## src/rtl/tap_pkg.sv

```systemverilog
// ---------------------------------------------------------------------------
// tap_pkg
// Shared definitions for the IEEE 1149.1 TAP controller:
//   - TAP_STATE_W : width of the state code (4)
//   - tap_state_e : the 16 TAP states with the standard 1149.1 encoding
//   - tap_ctrl_t  : bundle of decoded control outputs
//   - tap_decode  : maps a state to its control outputs
// ---------------------------------------------------------------------------
package tap_pkg;

    localparam int TAP_STATE_W = 4;

    typedef enum logic [TAP_STATE_W-1:0] {
        EX2DR = 4'h0,
        EX1DR = 4'h1,
        SHDR  = 4'h2,
        PSDR  = 4'h3,
        SELIR = 4'h4,
        UPDR  = 4'h5,
        CAPDR = 4'h6,
        SELDR = 4'h7,
        EX2IR = 4'h8,
        EX1IR = 4'h9,
        SHIR  = 4'hA,
        PSIR  = 4'hB,
        RTI   = 4'hC,
        UPIR  = 4'hD,
        CAPIR = 4'hE,
        TLR   = 4'hF
    } tap_state_e;

    typedef struct packed {
        logic test_log_res;
        logic shift_ir;
        logic ir_sh_en;
        logic ir_com_en;
        logic shift_dr;
        logic dr_sh_en;
        logic dr_com_en;
        logic sel_ir;
        logic tdo_en;
    } tap_ctrl_t;

    // Control outputs as a pure function of the state. The top registers the
    // result for the upcoming state, so outputs line up with Tap_state.
    function automatic tap_ctrl_t tap_decode(input tap_state_e s);
        tap_ctrl_t c;
        c              = '0;
        c.test_log_res = (s == TLR);
        c.shift_ir     = (s == SHIR);
        c.ir_sh_en     = (s == CAPIR) || (s == SHIR);
        c.ir_com_en    = (s == UPIR);
        c.shift_dr     = (s == SHDR);
        c.dr_sh_en     = (s == CAPDR) || (s == SHDR);
        c.dr_com_en    = (s == UPDR);
        // TDO follows the IR chain in TLR and throughout the IR branch.
        c.sel_ir       = (s == TLR)  || (s == SELIR) || (s == CAPIR) ||
                         (s == SHIR) || (s == EX1IR) || (s == PSIR)  ||
                         (s == EX2IR) || (s == UPIR);
        c.tdo_en       = (s == SHIR) || (s == SHDR);
        return c;
    endfunction

endpackage

```

## src/rtl/tap_next_state.sv

```systemverilog
// ---------------------------------------------------------------------------
// tap_next_state
// Combinational TAP state transition table.
//   state      in  tap_state_e  current TAP state
//   tms        in  1            test mode select
//   next_state out tap_state_e  state after the next rising TCK
// ---------------------------------------------------------------------------
module tap_next_state
    import tap_pkg::*;
(
    input  tap_state_e state,
    input  logic       tms,
    output tap_state_e next_state
);

    always_comb begin
        next_state = TLR;
        case (state)
            TLR:   next_state = tms ? TLR   : RTI;
            RTI:   next_state = tms ? SELDR : RTI;
            SELDR: next_state = tms ? SELIR : CAPDR;
            SELIR: next_state = tms ? TLR   : CAPIR;
            CAPDR: next_state = tms ? EX1DR : SHDR;
            SHDR:  next_state = tms ? EX1DR : SHDR;
            EX1DR: next_state = tms ? UPDR  : PSDR;
            PSDR:  next_state = tms ? EX2DR : PSDR;
            EX2DR: next_state = tms ? UPDR  : SHDR;
            UPDR:  next_state = tms ? SELDR : RTI;
            CAPIR: next_state = tms ? EX1IR : SHIR;
            SHIR:  next_state = tms ? EX1IR : SHIR;
            EX1IR: next_state = tms ? UPIR  : PSIR;
            PSIR:  next_state = tms ? EX2IR : PSIR;
            EX2IR: next_state = tms ? UPIR  : SHIR;
            UPIR:  next_state = tms ? SELDR : RTI;
            default: next_state = TLR;
        endcase
    end

endmodule

```

## src/rtl/tap_controller.sv

```systemverilog
// ---------------------------------------------------------------------------
// tap_controller
// IEEE 1149.1 16-state TAP controller; sole source of IR/DR cell controls.
// Optional feature macro: TAP_RTI_CNT_EN (adds the Run-Test/Idle counter).
//   clk          in   TCK, all state changes on rising edge
//   reset        in   TRST, asynchronous, active-low
//   TMS          in   test mode select
//   Test_Log_Res out  1 in Test-Logic-Reset
//   Shift_IR     out  1 in Shift-IR
//   IR_Sh_t_en   out  IR shift-stage enable (Capture-IR, Shift-IR)
//   IR_Com_t_en  out  IR update-stage enable (Update-IR)
//   Shift_DR     out  1 in Shift-DR
//   DR_Sh_t_en   out  DR shift-stage enable (Capture-DR, Shift-DR)
//   DR_Com_t_en  out  DR update-stage enable (Update-DR)
//   Sel_IR       out  TDO source: 1 = IR chain, 0 = DR chain
//   TDO_en       out  TDO output enable
//   Tap_state    out  current 4-bit state code
//   Rti_cnt      out  Run-Test/Idle counter (TAP_RTI_CNT_EN only)
// ---------------------------------------------------------------------------
module tap_controller
    import tap_pkg::*;
#(
    parameter int RTI_CNT_W = 16
)
(
    input  logic                   clk,
    input  logic                   reset,
    input  logic                   TMS,
    output logic                   Test_Log_Res,
    output logic                   Shift_IR,
    output logic                   IR_Sh_t_en,
    output logic                   IR_Com_t_en,
    output logic                   Shift_DR,
    output logic                   DR_Sh_t_en,
    output logic                   DR_Com_t_en,
    output logic                   Sel_IR,
    output logic                   TDO_en,
    output logic [TAP_STATE_W-1:0] Tap_state
`ifdef TAP_RTI_CNT_EN
    ,
    output logic [RTI_CNT_W-1:0]   Rti_cnt
`endif
);

    tap_state_e state;
    tap_state_e next_state;
    tap_ctrl_t  ctrl;

    tap_next_state u_next_state (
        .state      (state),
        .tms        (TMS),
        .next_state (next_state)
    );

    // Outputs are flops loaded from the decode of the next state, so they are
    // glitch-free and valid in the same cycle as the state they describe.
    always_ff @(posedge clk or negedge reset) begin
        if (!reset) begin
            state <= TLR;
            ctrl  <= tap_decode(TLR);
        end else begin
            state <= next_state;
            ctrl  <= tap_decode(next_state);
        end
    end

    assign Tap_state    = state;
    assign Test_Log_Res = ctrl.test_log_res;
    assign Shift_IR     = ctrl.shift_ir;
    assign IR_Sh_t_en   = ctrl.ir_sh_en;
    assign IR_Com_t_en  = ctrl.ir_com_en;
    assign Shift_DR     = ctrl.shift_dr;
    assign DR_Sh_t_en   = ctrl.dr_sh_en;
    assign DR_Com_t_en  = ctrl.dr_com_en;
    assign Sel_IR       = ctrl.sel_ir;
    assign TDO_en       = ctrl.tdo_en;

`ifdef TAP_RTI_CNT_EN
    // Counts edges spent in Run-Test/Idle, saturating; cleared when a capture
    // state is entered so each RUNBIST window starts from zero.
    always_ff @(posedge clk or negedge reset) begin
        if (!reset) begin
            Rti_cnt <= '0;
        end else if ((next_state == CAPDR) || (next_state == CAPIR)) begin
            Rti_cnt <= '0;
        end else if ((state == RTI) && (Rti_cnt != '1)) begin
            Rti_cnt <= Rti_cnt + 1'b1;
        end
    end
`endif

endmodule

```

## config.mk

```make
export PLATFORM = asap7
export DESIGN_NAME = tap_controller
export DESIGN_NICKNAME = d
export VERILOG_FILES = /design/src/rtl/tap_pkg.sv /design/src/rtl/tap_next_state.sv /design/src/rtl/tap_controller.sv
export SDC_FILE = /design/constraint.sdc
export NUM_CORES = 1
export LEC_CHECK = 0
export BUFFER_PORTS_ARGS = -buffer_cell BUFx2_ASAP7_75t_R
export CORE_MARGIN = 1
export CORE_UTILIZATION = 50
export CORNER = TC
export CTS_CLUSTER_DIAMETER = 40
export DETAILED_ROUTE_END_ITERATION = 10
export PLACE_DENSITY = 0.76
export SLEW_MARGIN = 10
export SYNTH_ARGS = -nofsm -noshare
export SYNTH_HDL_FRONTEND = slang
export SYNTH_HIERARCHICAL = 1
export SYNTH_MINIMUM_KEEP_SIZE = 0
export SYNTH_SLANG_ARGS = --single-unit
```

## constraint.sdc

```tcl
# times in ps, capacitances in fF
create_clock -name clk -period 362 [get_ports clk]
set_input_delay 18.1 -clock clk [delete_from_list [all_inputs] [get_ports clk]]
set_output_delay 18.1 -clock clk [all_outputs]
set_load 3 [all_outputs]
```

## asap7_excerpts/config.mk

```make
# Some lines of asap7/config.mk
# The design's config.mk overrides what is set with ?=.
export DONT_USE_CELLS          = *x1p*_ASAP7* *xp*_ASAP7*
export DONT_USE_CELLS          += SDF* ICG*
export IO_PLACER_H             ?= M4
export IO_PLACER_V             ?= M5
export MIN_ROUTING_LAYER       ?= M2
export MIN_CLK_ROUTING_LAYER   ?= M4
export MAX_ROUTING_LAYER       ?= M7
```

## asap7_excerpts/tech.lef

```lef
# Some lines of asap7/lef/asap7_tech_1x_201209.lef
LAYER M1
  TYPE ROUTING ;
  DIRECTION VERTICAL ;
  PITCH 0.036 ;
  WIDTH 0.018 ;
END M1
LAYER M2
  TYPE ROUTING ;
  DIRECTION HORIZONTAL ;
  WIDTH 0.018 ;
  PITCH 0.045 0.036 ;
END M2
LAYER M3
  TYPE ROUTING ;
  DIRECTION VERTICAL ;
  PITCH 0.036 ;
  WIDTH 0.018 ;
END M3
LAYER M4
  TYPE ROUTING ;
  DIRECTION HORIZONTAL ;
  PITCH 0.048 ;
  WIDTH 0.024 ;
END M4
LAYER M5
  TYPE ROUTING ;
  DIRECTION VERTICAL ;
  PITCH 0.048 ;
  WIDTH 0.024 ;
END M5
LAYER M6
  TYPE ROUTING ;
  DIRECTION HORIZONTAL ;
  PITCH 0.064 ;
  WIDTH 0.032 ;
END M6
LAYER M7
  TYPE ROUTING ;
  DIRECTION VERTICAL ;
  PITCH 0.064 ;
  WIDTH 0.032 ;
  TYPE ROUTING ;
  DIRECTION VERTICAL ;
END M7
# Some lines of asap7/lef/asap7sc7p5t_28_R_1x_220121a.lef
SITE asap7sc7p5t
  CLASS CORE ;
  SIZE 0.054 BY 0.270 ;
END asap7sc7p5t
```

## asap7_excerpts/setRC.tcl

```tcl
# Some lines of asap7/setRC.tcl
# Resistance in kohm and capacitance in fF, per um of wire. Final timing uses extracted values instead.
set_layer_rc -layer M2 -resistance 4.62311E-02 -capacitance 1.84542E-01
set_layer_rc -layer M3 -resistance 3.63251E-02 -capacitance 1.53955E-01
set_layer_rc -layer M4 -resistance 2.03083E-02 -capacitance 1.89434E-01
set_layer_rc -layer M5 -resistance 1.93005E-02 -capacitance 1.71593E-01
set_layer_rc -layer M6 -resistance 1.18619E-02 -capacitance 1.76146E-01
set_layer_rc -layer M7 -resistance 1.25311E-02 -capacitance 1.47030E-01
set_wire_rc -signal -resistance 3.23151E-02 -capacitance 1.73323E-01
set_wire_rc -clock -resistance 5.13971E-02 -capacitance 1.44549E-01
```

## asap7_excerpts/cells.lib

```liberty
/* An excerpt, not the whole library; the values are those that the flow read. Cells: for some kinds
   of gate, the type with the most total area after synthesis of the first run. It also covers part
   of the worst setup path after synthesis of the first run. Some of that path's arcs have their
   delay table, with only the index points near the path's slews and loads. Further tables are
   examples, with their first few index points only. All files have the units and conditions of the
   first. Other cells, attributes and tables are omitted. */
/* asap7/lib/NLDM/asap7sc7p5t_AO_RVT_TT_nldm_211120.lib.gz */
library (asap7sc7p5t_AO_RVT_TT_nldm_211120) {
  delay_model : table_lookup;
  capacitive_load_unit (1,ff);
  leakage_power_unit : "1pW";
  time_unit : "1ps";
  voltage_unit : "1V";
  nom_temperature : 25;
  nom_voltage : 0.7;
  operating_conditions (PVT_0P7V_25C) {
    process : 1;
    temperature : 25;
    voltage : 0.7;
  }
  cell (AO21x1_ASAP7_75t_R) {
    area : 0.08748;
    leakage_power () {
      value : 121.333;
    }
    pin (Y) {
      direction : output;
      function : "(A1 * A2) + (B)";
    }
    pin (A1) {
      direction : input;
      capacitance : 0.556025;
    }
    pin (A2) {
      direction : input;
      capacitance : 0.57002;
    }
    pin (B) {
      direction : input;
      capacitance : 0.570737;
    }
  }
}
/* asap7/lib/NLDM/asap7sc7p5t_INVBUF_RVT_TT_nldm_220122.lib.gz */
library (asap7sc7p5t_INVBUF_RVT_TT_nldm_211120) {
  lu_table_template (delay_template_7x7_x1) {
    variable_1 : input_net_transition;
    variable_2 : total_output_net_capacitance;
  }
  cell (INVx1_ASAP7_75t_R) {
    area : 0.04374;
    leakage_power () {
      value : 51.1588;
    }
    pin (Y) {
      direction : output;
      function : "!A";
      timing () {
        related_pin : "A";
        timing_sense : negative_unate;
        timing_type : combinational;
        cell_rise (delay_template_7x7_x1) {
          index_1 ("10, 20, 40");
          index_2 ("2.88, 5.76, 11.52");
          values ( \
            "17.3129, 28.738, 51.4415", \
            "21.1646, 32.4575, 55.0418", \
            "28.2361, 39.9619, 62.513" \
          );
        }
      }
    }
    pin (A) {
      direction : input;
      capacitance : 0.619928;
    }
  }
}
/* asap7/lib/NLDM/asap7sc7p5t_OA_RVT_TT_nldm_211120.lib.gz */
library (asap7sc7p5t_OA_RVT_TT_nldm_211120) {
  lu_table_template (delay_template_7x7_x1) {
    variable_1 : input_net_transition;
    variable_2 : total_output_net_capacitance;
  }
  cell (OA211x2_ASAP7_75t_R) {
    area : 0.11664;
    pin (Y) {
      direction : output;
      function : "(A1 * B * C) + (A2 * B * C)";
      timing () {
        related_pin : "A2";
        timing_sense : positive_unate;
        timing_type : combinational;
        cell_fall (delay_template_7x7_x1) {
          index_1 ("10, 20, 40, 80");
          index_2 ("1.44, 2.88");
          values ( \
            "32.887, 36.8456", \
            "35.7935, 39.7477", \
            "42.454, 46.3592", \
            "53.2941, 57.3994" \
          );
        }
      }
    }
    pin (A1) {
      direction : input;
      capacitance : 0.488092;
    }
    pin (A2) {
      direction : input;
      capacitance : 0.516908;
    }
    pin (B) {
      direction : input;
      capacitance : 0.393812;
    }
    pin (C) {
      direction : input;
      capacitance : 0.404454;
    }
  }
  cell (OA21x2_ASAP7_75t_R) {
    area : 0.10206;
    leakage_power () {
      value : 177.822;
    }
    pin (Y) {
      direction : output;
      function : "(A1 * B) + (A2 * B)";
    }
    pin (A1) {
      direction : input;
      capacitance : 0.554684;
    }
    pin (A2) {
      direction : input;
      capacitance : 0.584891;
    }
    pin (B) {
      direction : input;
      capacitance : 0.572654;
    }
  }
}
/* asap7/lib/NLDM/asap7sc7p5t_SEQ_RVT_TT_nldm_220123.lib */
library (asap7sc7p5t_SEQ_RVT_TT_nldm_220123) {
  lu_table_template (delay_template_7x7) {
    variable_1 : input_net_transition;
    variable_2 : total_output_net_capacitance;
  }
  power_lut_template (passive_power_template_7x1) {
    variable_1 : input_transition_time;
  }
  cell (DFFASRHQNx1_ASAP7_75t_R) {
    area : 0.37908;
    leakage_power () {
      value : 288.555;
    }
    pin (QN) {
      direction : output;
      function : "IQN";
      timing () {
        related_pin : "CLK";
        timing_sense : non_unate;
        timing_type : rising_edge;
        cell_fall (delay_template_7x7) {
          index_1 ("5, 10, 20");
          index_2 ("0.72, 1.44");
          values ( \
            "52.3163, 58.133", \
            "54.0278, 59.8579", \
            "57.3852, 63.2169" \
          );
        }
      }
    }
    pin (CLK) {
      direction : input;
      capacitance : 0.462899;
      internal_power () {
        when : "(!D * !RESETN * !SETN * !QN)";
        rise_power (passive_power_template_7x1) {
          index_1 ("5, 10");
          values ( \
            "0.267014, 0.264108" \
          );
        }
      }
    }
    pin (D) {
      direction : input;
      capacitance : 0.561679;
    }
    pin (RESETN) {
      direction : input;
      capacitance : 0.73979;
    }
    pin (SETN) {
      direction : input;
      capacitance : 1.07945;
    }
    ff (IQN,IQNN) {
      clear : "!SETN";
      clocked_on : "CLK";
      next_state : "!D";
      preset : "!RESETN";
    }
  }
}
/* asap7/lib/NLDM/asap7sc7p5t_SIMPLE_RVT_TT_nldm_211120.lib.gz */
library (asap7sc7p5t_SIMPLE_RVT_TT_nldm_211120) {
  lu_table_template (delay_template_7x7_x1) {
    variable_1 : input_net_transition;
    variable_2 : total_output_net_capacitance;
  }
  cell (AND3x1_ASAP7_75t_R) {
    area : 0.08748;
    leakage_power () {
      value : 100.76;
    }
    pin (Y) {
      direction : output;
      function : "(A * B * C)";
      timing () {
        related_pin : "B";
        timing_sense : positive_unate;
        timing_type : combinational;
        cell_rise (delay_template_7x7_x1) {
          index_1 ("10, 20");
          index_2 ("0.72, 1.44, 2.88, 5.76");
          values ( \
            "24.1001, 27.8392, 34.2918, 46.1185", \
            "26.3619, 30.0796, 36.5231, 48.3377" \
          );
        }
      }
    }
    pin (A) {
      direction : input;
      capacitance : 0.589755;
    }
    pin (B) {
      direction : input;
      capacitance : 0.553015;
    }
    pin (C) {
      direction : input;
      capacitance : 0.55229;
    }
  }
}
```

# Word-level counts from Yosys, hierarchy flattened
# Index checks and enable logic that the tools add are counted.
# W data, S select, Z words.
# op_classes
n_eq_ne	26
muxes	13
n_reduce_logical	14
# op_table
op	n
$eq A4 B4 Y1 const B	15
$pmux W4 S12	1
$eq A4 B3 Y1 const B	7
$eq A4 B2 Y1 const B	3
$mux W2	6
$mux W3	4
$logic_or A1 B1 Y1	10
$eq A4 B1 Y1 const B	1
$logic_not A4 Y1	1
$mux W4	1
$reduce_or A2 Y1	2
$reduce_or A3 Y1	1
$mux W1	1
# totals
regBits	13
input_bits	3
elab_cells	63

# Logic depth before layout (Yosys ltp)
# Gate-level depths: netlist of the first run.
# logic_depth
word_depth	11
ltp_mapped	7
mapped_depth_nobuf	7

# By module
# Netlist of the first run, hierarchy kept.
# modules_own_cells
mod	instances	cells_per_inst	area_per_inst_um2	seq_area_each_um2
tap_controller	1	42	7.057	4.928
tap_next_state	1	17	1.589	0.000

# Worst setup path after synthesis of the first run
# OpenSTA, ideal clock, no wires.
# synth_timing
path_kind	register to register
startpoint	register state[0], in the netlist Tap_state[0]
endpoint	register ctrl (netlist bit Sel_IR)
setup_ps	25.3
t_arrival_ps	266.1
required_ps	336.7
slack_ps	70.6
stages_incl_launch_ff	8
period_less_slack_ps	291.4
cell_sequence	DFFASRHQNx1 INVx1 NOR2x1 OA211x2 OR4x1 INVx3 AND3x1 XNOR2x1
# synth_via
elab_chain_cells	11
# synth_lines
item	line_no	rtl
start, declared	tap_controller.sv:45	tap_state_e state;
start signal, assigned	tap_controller.sv:62	state <= next_state;
$eq A4 B4 Y1, or another cell as far along	tap_next_state.sv:18	case (state)
$reduce_or A3 Y1 (no source line) or $reduce_or A2 Y1 (tied branches)	--	
$pmux W4 S12 *	tap_next_state.sv:18	
named net next_state[1]	tap_controller.sv:46	tap_state_e next_state;
$eq A4 B4 Y1 or $eq A4 B3 Y1 (tied branches)	tap_pkg.sv:57	c.sel_ir = (s == TLR) || (s == SELIR) || (s == CAPIR) ||
$logic_or A1 B1 Y1 (3 in a row)	tap_pkg.sv:57	
$logic_or A1 B1 Y1 (3 in a row)	tap_pkg.sv:58	(s == SHIR) || (s == EX1IR) || (s == PSIR) ||
$logic_or A1 B1 Y1 *	tap_pkg.sv:59	(s == EX2IR) || (s == UPIR);
end signal, assigned	tap_controller.sv:60	ctrl <= tap_decode(TLR);
end signal, assigned	tap_controller.sv:63	ctrl <= tap_decode(next_state);
end, declared	tap_controller.sv:47	tap_ctrl_t ctrl;
# Mark *: on every way through the listed nets, which the timed path passes. The rest lies on a longest branch.

# Final worst setup path of the first run
# Ends and elaborated chain as after synthesis.

# Cells and area after synthesis of the first run, for the excerpt's cell types
# synth_cells_by_type
cell_type	n	total_area_um2
DFFASRHQNx1	13	4.928
INVx1	17	0.744
AND3x1	3	0.262
AO21x1	3	0.262
OA21x2	2	0.204
OA211x2	1	0.117
other types (14)	20	2.129
all cells	59	8.646

# Worst setup path after synthesis of the first run, arc by arc
# OpenSTA, ideal clock, no wires.
# synth_launch
path_kind	register to register
launch_clk_at_ps	0.0
# synth_arcs
cell_type	arc	edges	input_slew_ps	fanout	output_load_fF	arc_delay_ps	t_out_ps
DFFASRHQNx1	CLK->QN	rise->fall	0.0	1	0.62	49.8	49.8
INVx1	A->Y	fall->rise	20.3	7	7.42	39.1	88.9
NOR2x1	B->Y	rise->fall	67.3	2	1.07	21.2	110.1
OA211x2	A2->Y	fall->fall	23.5	1	0.55	34.5	144.6
OR4x1	B->Y	fall->fall	12.7	6	4.86	54.2	198.8
INVx3	A->Y	fall->rise	41.4	4	2.19	15.3	214.1
AND3x1	B->Y	rise->rise	17.2	1	1.51	29.7	243.8
XNOR2x1	B->Y	rise->rise	19.5	1	0.56	22.3	266.1
# synth_path_end
t_arrival_ps	266.1
required_ps	336.7
slack_ps	70.6

==> run summary, run 1 <==
Status: completed
Synth Warn #: 33
Power Total: 206.7 uW
Vias in the first global route: 563
Int Power: 117.1 uW
Final std cells w/o fill: 123
CP arrival: 316 ps
First DRT Iteration DRCs: 4
Startpoint types: flip-flop
Largest net degree at the start of global routing: 9
Fin crit period: 293.1 ps
Post-DRT Antenna Nets: 0
Clk sinks: 13
Routed WL: 139 um
Clock root buffer: BUFx2
Post-synthesis cell type count: 20
Min-delay worst type: in2async
Die Height: 6.158 um
Worst-path cell chain: INVx1 -> NOR2x1 -> OA211x2 -> OR4x1 -> INVx3 -> AND3x1 -> XNOR2x1
Prevailing post-synth register cell: DFFASRHQNx1
Mapped cell area: 8.646 um2
Switching pwr: 89.59 uW
Vias per inst: 5.073
Max_slew headroom: 81.83%
Slew Limit Fails: 0
Top-area cell type share of the netlist area: 57.00%
FF+latch count, synth: 13
Switching share of total power: 43.34%
First-pass GRT wire length: 233 um
Port buffer count: 15
Pleak: 7.009 nW
Slowest stage cell, crit path: DFFASRHQNx1
Post-detail-place hpwl: 104.8 um
DP Cell Count: 116
Sequential share of power: 31.6%
Reg clk slew, reported paths: 23 ps
Worst skew pair latency: 41 ps
Synth top area cells: DFFASRHQNx1 (57%), INVx1 (8.6%), AND3x1 (3.0%)
Post-synth top area cell: DFFASRHQNx1
Final setup fails: 0
Ports: 16
Final setup margin: 68.87 ps
Async set-or-reset flop fraction in the synthesized netlist: 100.0%
Drt wl/cell: 1.130 um
TNS Setup: 0 ps
Pwr per Cell Area: 17,750 nW/um2
Sequential-to-total area share from yosys stat: 57.00%
Final #Nets: 97
Top-count cell post-synth: INVx1
Logic pwr share: 56.7%
Max Fclk: 3.411 GHz
Final-layout fill cell count: 89
Synth-to-Final Area Change: 34.74%
Max incr delay on CP: 58 ps
Synth top cells by count: INVx1 (17), DFFASRHQNx1 (13), AND3x1 (3), AO21x1 (3)
Final GP Congestion: 0.4827
Starting Density: 52.02%
Crit path kind: reg2reg
Row Count: 15
Die width: 6.158 um
Total gr overflow: 0
Maximum Capacitance Violations: 0
Core footprint: 16.62 um2
Ant. Diodes: 0
Final period utilization: 80.98%
Worst-path fanout max: 7
DP Worst Slack: 70.44 ps
Drc violations: 0
CTS Buffer Depth: 2
Fin. Hold Viols: 0
RSZ-0062 raised after global routing: false
Worst Clk Skew: 2.762 ps
Postcts setup bufs: 0
CTS tree: done
R2R cell count: 7
DRT Pass-1 Iters: 2
Tightest Pin Transition: 58.13 ps
H-Tree Depth: 1
Fraction of layout instances using a drive strength above 1: 35.48%
Cells after synthesis: 59
Via count: 624
CTS buffer count: 3
Avg Cell Area, Syn: 0.1465 um2
Die area: 37.92 um2
WP data required: 385 ps
Crit. End Element: flip-flop
Clk pwr share: 11.7%
GRT Total Usage: 5.166%
Peak supply drop: 0.004418 V
[stage by stage]
stage,hold slack [ps],utilization [%],instance area (um2)
finish,5.697,70.09,11.65
detailed placement,25.92,67.02,11.14
CTS,5.294,70.09,11.65
global placement,25.48,67.02,11.14
floorplan,-8.568,-,9.171
global route,4.595,70.09,11.65
[timing repair]
item	4_1_cts	5_1_grt
gates resized for setup	0	0
endpoints found under the hold margin	13	0
hold buffers	3	0
[critical path: cells and delay by family (launching register included)]
kind	cells	cell delay, ps
compound gates	1	34
xor+xnor	1	23
simple gates	3	107
flops	1	58
buf+inv	2	50
[registers in the layout (all words and copies together), names as in the netlist]
signal        count
Sel_IR            1
Tap_state         4
Test_Log_Res      1
IR_Sh_t_en        1
DR_Sh_t_en        1
IR_Com_t_en       1
Shift_IR          1
Shift_DR          1
DR_Com_t_en       1
TDO_en            1
[power groups by stage]
stage	clock network, mW	registers [mW]	logic [mW]
final	0.0243	0.0653	0.117
after global routing	0.0261	0.0661	0.122
after detailed placement	0	0.0667	0.116
after CTS	0.0246	0.0655	0.117
after global placement	0	0.0663	0.115
after floorplan	0	0.0660	0.0899
[layer usage]
layer / GRT usage (%) / routed length [um]
M5: 2.791 / 7
M7: 0 / 0
M6: 0 / 0
M3: 9.634 / 71
M4: 2.719 / 16
M2: 10.57 / 45
[cell type report]
type	count	area [um2]	area share (%)
Tie cell	13	0.5686	4.881
Multi-Input combinational cell	24	2.668	22.90
Clock buffer	4	0.2916	2.503
Inverter	21	1.006	8.636
Timing Repair Buffer	18	1.312	11.26
Sequential cell	13	4.928	42.30
Tap cell	30	0.8748	7.509
[kinds of logic (layout without fill, tap and decap cells)]
logic type / after synthesis / in the layout / synth area share, %
AND/OR/NAND/NOR: 15 / 15 / 18.55
flip-flops: 13 / 13 / 57.00
AO/OA/AOI/OAI: 8 / 8 / 10.29
buffers and inverters: 21 / 43 / 11.64
XOR/XNOR: 1 / 1 / 2.024
other: 1 / 13 / 0.5059
[final timing paths]
check                        startpoint           end  slack [ps]
max in group asynchronous         reset        TDO_en         305
hold reg to reg            Tap_state[0]  Tap_state[2]          99
min in group clk                    TMS  Tap_state[0]          21
hold / removal                    reset  Tap_state[1]           6
setup / recovery           Tap_state[0]        Sel_IR          69
setup reg to reg           Tap_state[0]        Sel_IR          69
[cell usage in the layout (no fill, tap or decap), drive strengths merged, types with 2 or more instances in the layout]
cell       count
BUF           22
INV           21
DFFASRHQN     13
TIEHI         13
AND3           4
AND4           4
AO21           3
OR4            2
NOR2           2
OA21           2
No activity file was read; power rests on OpenSTA's default activity.
==> run 2: changes to the inputs <==
clock period = 280 ps   (was 362 ps; I/O delays follow)
==> run summary, run 2 (synthesized netlist as in run 1, its figures left out) <==
Slowest stage cell, crit path: DFFASRHQNx1 (unchanged)
Max_slew headroom: 80.10% (was 81.83%)
Clock root buffer: BUFx2 (unchanged)
Pleak: 7.364 nW (was 7.009 nW)
Vias per inst: 4.724 (was 5.073)
Clk sinks: 13 (unchanged)
M4 WL: 17 um (was 16 um)
Crit path kind: reg2reg (unchanged)
CTS buffer count: 3 (unchanged)
GRT Total Usage: 4.787% (was 5.166%)
Min-delay worst type: in2async (unchanged)
Drc violations: 0 (unchanged)
Die area: 37.92 um2 (unchanged)
Multi-input logic area: 2.668 um2 (unchanged)
Design area: 11.84 um2 (was 11.65 um2)
Total gr overflow: 0 (unchanged)
Worst-path cell chain: INVx2 -> INVx2 -> OA211x2 -> OR4x1 -> INVx3 -> AND3x1 -> XNOR2x1 (was INVx1 -> NOR2x1 -> OA211x2 -> OR4x1 -> INVx3 -> AND3x1 -> XNOR2x1)
Most frequent cells in the layout: BUFx2 (20), INVx1 (14), DFFASRHQNx1 (13), TIEHIx1 (13), INVx2 (5) (was BUFx2 (22), INVx1 (17), DFFASRHQNx1 (13), TIEHIx1 (13))
Startpoint types: flip-flop (unchanged)
Placed Area: 11.27 um2 (was 11.14 um2)
RSZ-0062 raised after global routing: false (unchanged)
Die width: 6.158 um (unchanged)
WP data required: 303 ps (was 385 ps)
Row Count: 15 (unchanged)
Fin crit period: 265.3 ps (was 293.1 ps)
Fraction of layout instances using a drive strength above 1: 38.71% (was 35.48%)
M3 wire length: 60 um (was 71 um)
Largest net degree at the start of global routing: 14 (was 9)
Final period utilization: 94.75% (was 80.98%)
Post-DRT Antenna Nets: 0 (unchanged)
Via count: 581 (was 624)
Final GP Congestion: 0.4854 (was 0.4827)
Max reg flops: 4 (unchanged)
CP arrival: 288 ps (was 316 ps)
Status: completed (unchanged)
Most common cell after layout, fill and taps aside: BUFx2 (unchanged)
Final-layout fill cell count: 78 (was 89)
Core footprint: 16.62 um2 (unchanged)
Cell mode on critical path: INVx2
Worst Clk Skew: 3.338 ps (was 2.762 ps)
Die Height: 6.158 um (unchanged)
Post-detail-place hpwl: 104.3 um (was 104.8 um)
Slew Limit Fails: 0 (unchanged)
Max Fclk: 3.769 GHz (was 3.411 GHz)
Wl on M2: 38 um (was 45 um)
WHS: 2.938 ps (was 5.697 ps)
Ports: 16 (unchanged)
Pwr per Cell Area: 23,900 nW/um2 (was 17,750 nW/um2)
Crit. End Element: flip-flop (unchanged)
First DRT Iteration DRCs: 1 (was 4)
DRT Pass-1 Iters: 3 (was 2)
TNS Setup: 0 ps (unchanged)
Final setup fails: 0 (unchanged)
Port buffer count: 15 (unchanged)
Starting Density: 52.02% (unchanged)
Worst skew pair latency: 41 ps (about the same)
Resized Gates After CTS: 0 (unchanged)
CTS Buffer Depth: 2 (unchanged)
Worst-path fanout max: 5 (was 7)
Drt wl/cell: 1.041 um (was 1.130 um)
Reg clk slew, reported paths: 25 ps (was 23 ps)
Ant. Diodes: 0 (unchanged)
Max incr delay on CP: 63 ps (was 58 ps)
Final #Nets: 97 (unchanged)
Maximum Capacitance Violations: 0 (unchanged)
Synth-to-Final Area Change: 36.93% (was 34.74%)
H-Tree Depth: 1 (unchanged)
Seq. cell area: 4.928 um2 (unchanged)
Vias in the first global route: 541 (was 563)
Fin. Hold Viols: 0 (unchanged)
First-pass GRT wire length: 213 um (was 233 um)
Tightest Pin Transition: 63.68 ps (was 58.13 ps)
Peak supply drop: 0.005036 V (was 0.004418 V)
Post-route core utilization: 71.23% (was 70.09%)
Routed WL: 128 um (was 139 um)
CTS tree: done (unchanged)
run 2: cell count changes in the layout (fill, tap and decap cells not counted):
cell and change:
INVx1 -3, INVx2 +3, BUFx2 -2, BUFx10 +1, BUFx3 +1
run 2: critical path, delay by kind of cell (launching register included):
kind | cells | cell delay, ps
simple gates | 2 | 75
buf+inv | 3 | 46
xor+xnor | 1 | 23
flops | 1 | 63
compound gates | 1 | 39
run 2: metrics by stage:
step | std cells | setup slack (ps) | power (mW)
3_5_place_dp | 117 | 13.97 | 0.2423
6_report | 123 | 14.70 | 0.2830
2_1_floorplan | 71 | 2.294 | 0.2033
4_1_cts | 123 | 14.72 | 0.2854
3_3_place_gp | 117 | 14.69 | 0.2405
5_1_grt | 123 | 8.232 | 0.2942
run 2: repair_timing:
action                    in CTS  in global routing
setup buffers                  0                  0
hold buffers                   2                  0
hold endpoints to repair      13                  0
run 2: area by class of cell:
type | instances | area share [%]
timing repair buffer | 18 | 11.21
sequential | 13 | 41.63
inverter | 21 | 8.867
tap | 30 | 7.389
clock buffer | 4 | 3.571
tie | 13 | 4.803
multi-input combinational | 24 | 22.54
run 2: metal layers:
layer / global-route usage, % / vias up / part of all wire, %
M2: 8.415 / 296 / 30
M4: 2.837 / 13 / 13
M3: 9.188 / 36 / 47
M1: - / 236 / -
M5: 3.398 / 0 / 8.6
M7: 0 / - / 0
M6: 0 / 0 / 0
run 2: final timing paths:
check                             start           end  slack, ps  cells after the start
min                               reset    IR_Sh_t_en          3                      3
max reg2reg                Tap_state[1]        Sel_IR         15                      7
max in group asynchronous         reset  Tap_state[2]        234                      3
max                        Tap_state[1]        Sel_IR         15                      7
min reg2reg                Tap_state[0]  Tap_state[2]         90                      2
min in group clk                    TMS  Tap_state[0]         17                      2
run 2: power breakdown:
part           total [mW]  internal [mW]  switching (mW)
logic               0.154         0.0617          0.0923
registers          0.0855         0.0785         0.00698
clock network      0.0434         0.0259          0.0176
total               0.283          0.166           0.117
==> run 3: changes to the inputs <==
clock period = 260 ps   (was 280 ps; I/O delays follow)
==> run summary, run 3 (synthesized netlist as in run 1, its figures left out) <==
Crit path kind: reg2reg (unchanged)
Vias per inst: 5.163 (was 4.724)
Slew Limit Fails: 0 (unchanged)
Die width: 6.158 um (unchanged)
First-pass GRT wire length: 255 um (was 213 um)
Max_slew headroom: 80.20% (was 80.10%)
Pleak: 7.760 nW (was 7.364 nW)
Port buffer count: 15 (unchanged)
Die Height: 6.158 um (unchanged)
Post-DRT Antenna Nets: 0 (unchanged)
Final #Nets: 103 (was 97)
RSZ-0062 raised after global routing: true (was false)
Critical Path Start: Tap_state[0] (was Tap_state[1])
CP endpoint: Sel_IR (unchanged)
DRT Pass-1 Iters: 2 (was 3)
Max Fclk: 3.862 GHz (was 3.769 GHz)
First DRT Iteration DRCs: 10 (was 1)
H-Tree Depth: 1 (unchanged)
WP data required: 285 ps (was 303 ps)
CTS tree: done (unchanged)
Largest net degree at the start of global routing: 14 (unchanged)
Reg clk slew, reported paths: 24 ps (was 25 ps)
Pwr per Cell Area: 25,970 nW/um2 (was 23,900 nW/um2)
Startpoint types: flip-flop (unchanged)
Crit. End Element: flip-flop (unchanged)
Post-detail-place hpwl: 119 um (was 104.3 um)
DP Cell Count: 122 (was 117)
Most frequent cells in the layout: BUFx2 (21), INVx1 (14), DFFASRHQNx1 (13), TIEHIx1 (13), BUFx3 (7) (was BUFx2 (20), INVx1 (14), DFFASRHQNx1 (13), TIEHIx1 (13), INVx2 (5))
TNS Setup: 0 ps (unchanged)
Row Count: 15 (unchanged)
Drt wl/cell: 1.240 um (was 1.041 um)
Worst Clk Skew: 2.792 ps (was 3.338 ps)
Worst R2R End: Sel_IR (unchanged)
Final period utilization: 99.58% (was 94.75%)
Routed WL: 160 um (was 128 um)
Min-delay worst type: in2async (unchanged)
CP arrival: 284 ps (was 288 ps)
Crit Reg-Reg Startpoint: Tap_state[0] (was Tap_state[1])
Max reg flops: 4 (unchanged)
Vias in the first global route: 611 (was 541)
Final std cells w/o fill: 129 (was 123)
Most common cell after layout, fill and taps aside: BUFx2 (unchanged)
Clk sinks: 13 (unchanged)
Starting Density: 52.02% (unchanged)
Final setup fails: 0 (unchanged)
Ant. Diodes: 0 (unchanged)
Fraction of layout instances using a drive strength above 1: 42.42% (was 38.71%)
Maximum Capacitance Violations: 0 (unchanged)
Ports: 16 (unchanged)
Die area: 37.92 um2 (unchanged)
Worst-path fanout max: 4 (was 5)
Fin. Hold Viols: 0 (unchanged)
Drc violations: 0 (unchanged)
Clock root buffer: BUFx2 (unchanged)
Status: completed (unchanged)
R2R cell count: 7 (unchanged)
CTS Buffer Depth: 2 (unchanged)
Total gr overflow: 0 (unchanged)
Flop-to-flop setup slack: 1 ps (was 15 ps)
Core footprint: 16.62 um2 (unchanged)
Worst skew pair latency: 42 ps (was 41 ps)
Final GP Congestion: 0.5018 (was 0.4854)
GRT Total Usage: 5.865% (was 4.787%)
Resized Gates After CTS: 0 (unchanged)
Via count: 666 (was 581)
CTS buffer count: 3 (unchanged)
Tightest Pin Transition: 63.37 ps (was 63.68 ps)
Synth-to-Final Area Change: 41.48% (was 36.93%)
Peak supply drop: 0.006450 V (was 0.005036 V)
Fin crit period: 258.9 ps (was 265.3 ps)
-- run 3: critical path, stage by stage, from the launching register on --
cell and delay, ps:
DFFASRHQNx1 65, INVx2 19, BUFx3 24, AOI211x1 18, OR4x1 49, INVx3 14
AND3x1 30, XNOR2x1 23
-- run 3: what timing repair did --
action,in CTS,in global routing
setup buffers,0,1
pin swaps,1,0
hold buffers,2,0
setup endpoints to repair,1,2
hold endpoints to repair,13,0
-- run 3: final cells by class --
cell class	count	area [um2]
sequential	13	4.928
fill	76	4.389
multi-input combinational	24	2.668
timing repair buffer	24	1.852
inverter	21	1.050
tap	30	0.8748
tie	13	0.5686
clock buffer	4	0.2916
-- run 3: report_power, final --
group / switching (mW) / internal, mW / leakage (nW)
sequential: 0.00815 / 0.0846 / 2.10
clock: 0.0196 / 0.0156 / 0.273
combinational: 0.108 / 0.0820 / 5.39
-- run 3: metrics by stage --
step | hold WS (ps) | power, mW | instance area [um2] | setup slack (ps) | util [%]
after floorplan | -13.67 | 0.2190 | 9.215 | -17.71 | -
after CTS | 0.8411 | 0.3129 | 12.15 | 1.845 | 73.07
after global placement | 20.25 | 0.2746 | 11.71 | 5.123 | 70.44
final | 0.4490 | 0.3176 | 12.23 | 1.090 | 73.60
after detailed placement | 20.87 | 0.2777 | 11.71 | 0.2648 | 70.44
after global routing | 0.9064 | 0.3276 | 12.23 | -8.163 | 73.60
-- run 3: worst min path at each step --
| stage | from | to | cells past startpoint |
|---|---|---|---|
| floorplan | reset | Sel_IR | 0 |
| global placement | reset | DR_Sh_t_en | 1 |
| detailed placement | reset | DR_Sh_t_en | 1 |
| CTS | reset | IR_Com_t_en | 3 |
| global route | reset | IR_Com_t_en | 3 |
| finish | reset | IR_Com_t_en | 3 |
-- run 3: metal layers --
layer,GRT usage (%),vias to the layer above,wire length [um]
M3,12.76,54,87
M4,2.600,13,20
M2,9.989,351,43
M6,0,0,0
M1,-,248,-
M7,0,-,0
M5,3.398,0,8
